`config.mk`:
```
export PLATFORM = ihp-sg13g2
export DESIGN_NAME = ringtone_player_flat
export DESIGN_NICKNAME = d
export VERILOG_FILES = /design/src/rtl/ringtone_player_if.sv /design/src/rtl/ringtone_player.sv /design/src/flat_wrapper.sv
export SDC_FILE = /design/constraint.sdc
export NUM_CORES = 1
export LEC_CHECK = 0
export BUFFER_PORTS_ARGS = -buffer_cell sg13g2_buf_2
export CORE_MARGIN = 17
export CORE_UTILIZATION = 30
export CTS_BUF_LIST = sg13g2_buf_16
export DETAILED_ROUTE_END_ITERATION = 10
export PLACE_DENSITY_LB_ADDON = 0.12
export SLEW_MARGIN = 20
export SYNTH_ARGS = -nofsm -noshare
export SYNTH_HDL_FRONTEND = slang
export SYNTH_SLANG_ARGS = --single-unit
```
`constraint.sdc`:
```
create_clock -name basys_clock -period 1.4 [get_ports basys_clock]
set_input_delay 0.21 -clock basys_clock [delete_from_list [all_inputs] [get_ports basys_clock]]
set_output_delay 0.21 -clock basys_clock [all_outputs]
set_load 0.02 [all_outputs]
```
`src/rtl/ringtone_player_if.sv`:
```
// ringtone_player_if: control/status bundle between the phone UI and the
// ringtone player.
//   start/stop : one-cycle requests from the UI
//   audio_out  : square-wave speaker drive
//   busy/done  : playback status, done is a one-cycle completion pulse
//   note_idx   : current melody step for the display
interface ringtone_player_if;
  logic       start;
  logic       stop;
  logic       audio_out;
  logic       busy;
  logic       done;
  logic [2:0] note_idx;

  modport master (output start, stop, input audio_out, busy, done, note_idx);
  modport slave  (input start, stop, output audio_out, busy, done, note_idx);
endinterface

```
`src/rtl/ringtone_player.sv`:
```
// ringtone_player: sequences an eight-step melody, synthesising each note as a
// square wave from a half-period ROM, with a silent gap after every step.
//   basys_clock : system clock
//   reset       : synchronous, active-high
//   bus         : ringtone_player_if.slave (start/stop in, audio/status out)
// Parameters: NOTE_CYCLES / GAP_CYCLES set step timing, TONE_SHIFT scales the
// ROM half-periods down, LOOP selects repeat (1) or single play with done (0).
module ringtone_player #(
  parameter int unsigned NOTE_CYCLES = 25_000_000,
  parameter int unsigned GAP_CYCLES  = 5_000_000,
  parameter int unsigned TONE_SHIFT  = 0,
  parameter int unsigned LOOP        = 1
) (
  input  logic               basys_clock,
  input  logic               reset,
  ringtone_player_if.slave   bus
);

  localparam logic [24:0] NOTE_LAST = 25'(NOTE_CYCLES - 1);
  localparam logic [24:0] GAP_LAST  = 25'(GAP_CYCLES - 1);

  typedef enum logic [1:0] {IDLE, TONE, GAP} state_t;

  state_t      state;
  logic [16:0] tone_cnt;
  logic [24:0] dur_cnt;
  logic        audio_q;
  logic        busy_q;
  logic        done_q;
  logic [2:0]  idx_q;
  logic [16:0] hp;

  // Half-periods in cycles: C5 E5 G5 C6 G5 E5 C5 rest.
  function automatic logic [16:0] rom_hp(input logic [2:0] i);
    case (i)
      3'd0:    return 17'd95556;
      3'd1:    return 17'd75843;
      3'd2:    return 17'd63775;
      3'd3:    return 17'd47778;
      3'd4:    return 17'd63775;
      3'd5:    return 17'd75843;
      3'd6:    return 17'd95556;
      default: return 17'd0;
    endcase
  endfunction

  assign hp = rom_hp(idx_q) >> TONE_SHIFT;

  always_ff @(posedge basys_clock) begin
    if (reset) begin
      state    <= IDLE;
      tone_cnt <= '0;
      dur_cnt  <= '0;
      audio_q  <= 1'b0;
      busy_q   <= 1'b0;
      done_q   <= 1'b0;
      idx_q    <= '0;
    end else begin
      done_q <= 1'b0;
      case (state)
        IDLE: begin
          // stop wins over a simultaneous start
          if (bus.start && !bus.stop) begin
            state    <= TONE;
            busy_q   <= 1'b1;
            idx_q    <= '0;
            tone_cnt <= '0;
            dur_cnt  <= '0;
            audio_q  <= 1'b0;
          end
        end
        TONE: begin
          if (bus.stop) begin
            state    <= IDLE;
            busy_q   <= 1'b0;
            idx_q    <= '0;
            tone_cnt <= '0;
            dur_cnt  <= '0;
            audio_q  <= 1'b0;
          end else if (dur_cnt == NOTE_LAST) begin
            // last half-period is truncated here; speaker goes quiet for the gap
            state    <= GAP;
            dur_cnt  <= '0;
            tone_cnt <= '0;
            audio_q  <= 1'b0;
          end else begin
            dur_cnt <= dur_cnt + 25'd1;
            if (hp == 17'd0) begin
              tone_cnt <= '0;
              audio_q  <= 1'b0;
            end else if (tone_cnt == hp - 17'd1) begin
              tone_cnt <= '0;
              audio_q  <= ~audio_q;
            end else begin
              tone_cnt <= tone_cnt + 17'd1;
            end
          end
        end
        GAP: begin
          if (bus.stop) begin
            state    <= IDLE;
            busy_q   <= 1'b0;
            idx_q    <= '0;
            tone_cnt <= '0;
            dur_cnt  <= '0;
            audio_q  <= 1'b0;
          end else if (dur_cnt == GAP_LAST) begin
            dur_cnt  <= '0;
            tone_cnt <= '0;
            audio_q  <= 1'b0;
            if (idx_q != 3'd7) begin
              idx_q <= idx_q + 3'd1;
              state <= TONE;
            end else if (LOOP != 0) begin
              idx_q <= '0;
              state <= TONE;
            end else begin
              idx_q  <= '0;
              state  <= IDLE;
              busy_q <= 1'b0;
              done_q <= 1'b1;
            end
          end else begin
            dur_cnt <= dur_cnt + 25'd1;
          end
        end
        default: state <= IDLE;
      endcase
    end
  end

  assign bus.audio_out = audio_q;
  assign bus.busy      = busy_q;
  assign bus.done      = done_q;
  assign bus.note_idx  = idx_q;

endmodule

```
`src/flat_wrapper.sv`:
```
// flat-port wrapper written by rule: the top's interface ports become plain ports
module ringtone_player_flat 
#(
  parameter int unsigned NOTE_CYCLES = 25_000_000,
  parameter int unsigned GAP_CYCLES  = 5_000_000,
  parameter int unsigned TONE_SHIFT  = 0,
  parameter int unsigned LOOP        = 1
)
  (basys_clock, reset, bus_start, bus_stop, bus_audio_out, bus_busy, bus_done, bus_note_idx);
  ringtone_player_if bus_i ();
  input  logic basys_clock;
  input  logic reset;
  input wire logic [$bits(bus_i.start)-1:0] bus_start;
  input wire logic [$bits(bus_i.stop)-1:0] bus_stop;
  output wire logic [$bits(bus_i.audio_out)-1:0] bus_audio_out;
  output wire logic [$bits(bus_i.busy)-1:0] bus_busy;
  output wire logic [$bits(bus_i.done)-1:0] bus_done;
  output wire logic [$bits(bus_i.note_idx)-1:0] bus_note_idx;
  assign bus_i.start = bus_start;
  assign bus_i.stop = bus_stop;
  assign bus_audio_out = bus_i.audio_out;
  assign bus_busy = bus_i.busy;
  assign bus_done = bus_i.done;
  assign bus_note_idx = bus_i.note_idx;
  ringtone_player #(.NOTE_CYCLES(NOTE_CYCLES), .GAP_CYCLES(GAP_CYCLES), .TONE_SHIFT(TONE_SHIFT), .LOOP(LOOP)) u_core (.basys_clock(basys_clock), .reset(reset), .bus(bus_i));
endmodule
```
==> run_results.csv <==
group,metric,value,unit
power_and_ir_drop,p_per_area,474.7,mW/mm^2
floorplan,start_util,30.93,%
min_path,min_path_type,"reg -> reg",
synth,ys.flop_type,"dfrbpq_1",
floorplan,fp-row-count,35,
sta,hold_ws,0.3176,ns
place,place_hpwl,7916,um
synth,synth.distinct_cells,36,
routing,first_pass_iters,4,
global_routing,grt_pass1_vias,2891,
floorplan,die-area,0.02886,mm^2
place,io_buffers,8,
final_layout,final.fill_count,1136,
global_routing,grt_pass1_wl,16930,um
sta,slew_viol_final,0,
synth,synth_comb_area_leader,"simple AND/OR/NAND/NOR gates",
cts,cts_tree,"done",
routing,ant_nets,0,
place,dp_slack,-0.1061,ns
worst_setup_path,rr_startpoint,"u_core.tone_cnt[3]",
routing,vias,2794,
synth,muxShareOfSynthArea,0.3276,%
cts,cts_buffers,9,
sta,skew,0.003797,ns
final_layout,area_growth,31.31,%
sta,fmax,718.2,MHz
power_and_ir_drop,ir_drop,0.005994,V
cts,cts_max_level,3,
floorplan,core_area,0.01791,mm^2
final_layout,diodes,0,
synth,synth_xor_area_share,8.124,%
sta,hold_viol_final,0,
synth,netlist_area,0.005539,mm^2
sta,rsz0062_at_grt,"yes",
sta,finalSetupTns,0,ns
cts,insertion_delay,0.17,ns
worst_setup_path,endpoint_kind,"flip-flop",
floorplan,dieWidth,169.9,um
sta,worst-slew-pin-transition,0.2128,ns
routing,dr.first_iter.drc_count,90,
cts,cts-root-buf,"buf_16",
run,max_cap_violations,0,
place,dpl_cell_area,0.006379,mm^2
worst_setup_path,r2r-end,"u_core.tone_cnt[16]",
outcome,status,"complete, no violations",
sta,min_period,1.392,ns
worst_setup_path,criticalPathCategory,"reg -> reg",
synth,netlist_instances,369,
synth,ys_seq_area_share,43.34,%
cts,cts_num_sinks,49,
final_layout,final_net_count,518,
min_path,hold_depth,2,
routing,wire_per_inst,20.21,um
final_layout,fin_util,40.62,%
sta,max_slew_margin,91.51,%
global_routing,grt_overflow,0,
global_routing,gr-usage-all-layers,5.115,%
sta,drv_fanout,0,
worst_setup_path,cp.arrival,1.44,ns
min_path,hold_end,"u_core.dur_cnt[19]",
worst_setup_path,reg2reg_depth,7,
sta,setup_viol,0,
synth,synth.avg_cell_area,15.01,um^2
synth,synth_warnings,1,
worst_setup_path,rrSetupSlack,0.008,ns
global_routing,grt_max_degree,9,
sta,finalCritPeriodShare,99.45,%
routing,totalWireLength,10490,um
place,placed_cells,483,
worst_setup_path,required,1.44,ns
final_layout,stdcell_count,519,
floorplan,tapCellCount,0,
synth,yosys.area_share.simple,31.15,%
worst_setup_path,startpoint_type,"flip-flop",
cts,hold_buffers,0,
routing,drc_errors,0,
cts,clk_path_buf_depth,2,
global_routing,antenna_found_initial,0,
routing,viasPerCell,5.383,
power_and_ir_drop,power.total,3.453,mW
final_layout,fin_area,0.007274,mm^2
floorplan,chipHeight,169.9,um
floorplan,boundaryPins,10,
power_and_ir_drop,p_leak,699.2,nW
place,gp_congestion,0.4723,
final_layout,final_layout_size_suffix_gt1_share,17.92,%
worst_setup_path,cp_max_fo,3,
min_path,hold_start,"u_core.dur_cnt[19]",
synth,synth-compound-area-share,10.80,%
synth,synth-seq-cells,49,
sta,fin_ws,0.007643,ns
cts,path_clk_slew,0.02,ns
how the worst max path moves through the flow:
stage,startpoint,slack [ns],cells past startpoint,to
2_1_floorplan,u_core.bus.note_idx[1],0.02,10,u_core.bus.audio_out
3_3_place_gp,u_core.bus.note_idx[1],-0.14,10,u_core.tone_cnt[9]
3_5_place_dp,u_core.bus.note_idx[1],-0.11,10,u_core.tone_cnt[9]
4_1_cts,u_core.tone_cnt[1],0.007,7,u_core.tone_cnt[16]
5_1_grt,u_core.dur_cnt[24],-0.06,8,u_core.tone_cnt[12]
6_report,u_core.tone_cnt[3],0.008,7,u_core.tone_cnt[16]
kinds of logic (layout without fill, tap and decap cells):
logic type / after synthesis / after routing
and+or+nand+nor: 192 / 192
AOI/OAI and AO/OA: 59 / 59
DFF: 49 / 49
buffers and inverters: 35 / 137
xor gates and xnor gates: 31 / 31
other: 2 / 50
muxes: 1 / 1
synth_stat cells, types with 6 or more instances:
cell type / instances / share of area, %
dfrbpq_1: 49 / 43
and2_1: 14 / 2.3
nor2b_1: 9 / 1.5
a21oi_1: 16 / 2.6
xnor2_1: 9 / 2.4
nand2b_1: 6 / 0.98
xor2_1: 22 / 5.8
nand4_1: 16 / 3.1
a22oi_1: 16 / 3.1
o21ai_1: 19 / 3.1
nor2_1: 46 / 6.0
nor3_1: 17 / 2.8
inv_1: 20 / 2.0
or2_1: 8 / 1.3
nand2_1: 33 / 4.3
nand3_1: 18 / 2.9
power by group:
part	internal [mW]	switching (mW)	total [mW]
clock	0.950	0.463	1.41
combinational	0.0513	0.0765	0.128
sequential	1.91	0.00328	1.91
total	2.91	0.543	3.45
flip-flops by register name (all words and copies together) (netlist names):
register,count
u_core.dur_cnt,25
u_core.bus.audio_out,1
u_core.bus.note_idx,3
u_core.state,2
u_core.tone_cnt,17
u_core.bus.busy,1
routing by layer:
| layer | vias to the layer above | track usage (%) | wire length [um] |
|---|---|---|---|
| Metal5 | - | 0 | 0 |
| Metal4 | 0 | 0 | 127 |
| Metal3 | 27 | 9.173 | 5115 |
| Metal2 | 1212 | 11.50 | 5246 |
| Metal1 | 1555 | - | - |
layout make-up:
type / instances / area, um^2 / share of cell area [%]
Clock buffer: 9 / 408.2 / 5.612
Clock inverter: 7 / 38.10 / 0.5238
Inverter: 20 / 112.5 / 1.547
Multi-Input combinational cell: 283 / 2965 / 40.76
Sequential cell: 49 / 2415 / 33.20
Tie cell: 50 / 362.9 / 4.989
Timing Repair Buffer: 101 / 972.5 / 13.37
placed cells by master (no fill, tap or decap), types with 4 or more instances in the layout:
cell type	instances
tiehi	49
or3_1	4
nand4_1	16
dfrbpq_2	8
nor2_1	43
buf_1	66
a22oi_1	16
and2_1	13
buf_2	21
nor2b_2	4
xnor2_1	9
a21oi_2	8
a21o_1	5
a21oi_1	11
or4_1	5
nor4_2	5
inv_1	25
xor2_1	22
nor2_2	4
nor2b_1	5
dfrbpq_1	41
nor3_1	11
buf_8	11
nand2_1	29
buf_16	9
nand3_1	18
nand2_2	6
or2_1	8
o21ai_1	19
nor3_2	8
nand2b_1	5
critical path: stages, from the launching register on:
cell	delay (ns)
dfrbpq_1	0.18
and4_2	0.21
nand4_1	0.22
or3_1	0.23
nor3_2	0.10
nand4_1	0.15
xor2_1	0.13
a21oi_2	0.06
what timing repair did:
item                       CTS  global route
gates resized for setup      5            51
pin swaps                    3            27
setup buffers                1            19
setup endpoints to repair   18            30
Power figures use the tool's default switching activity.
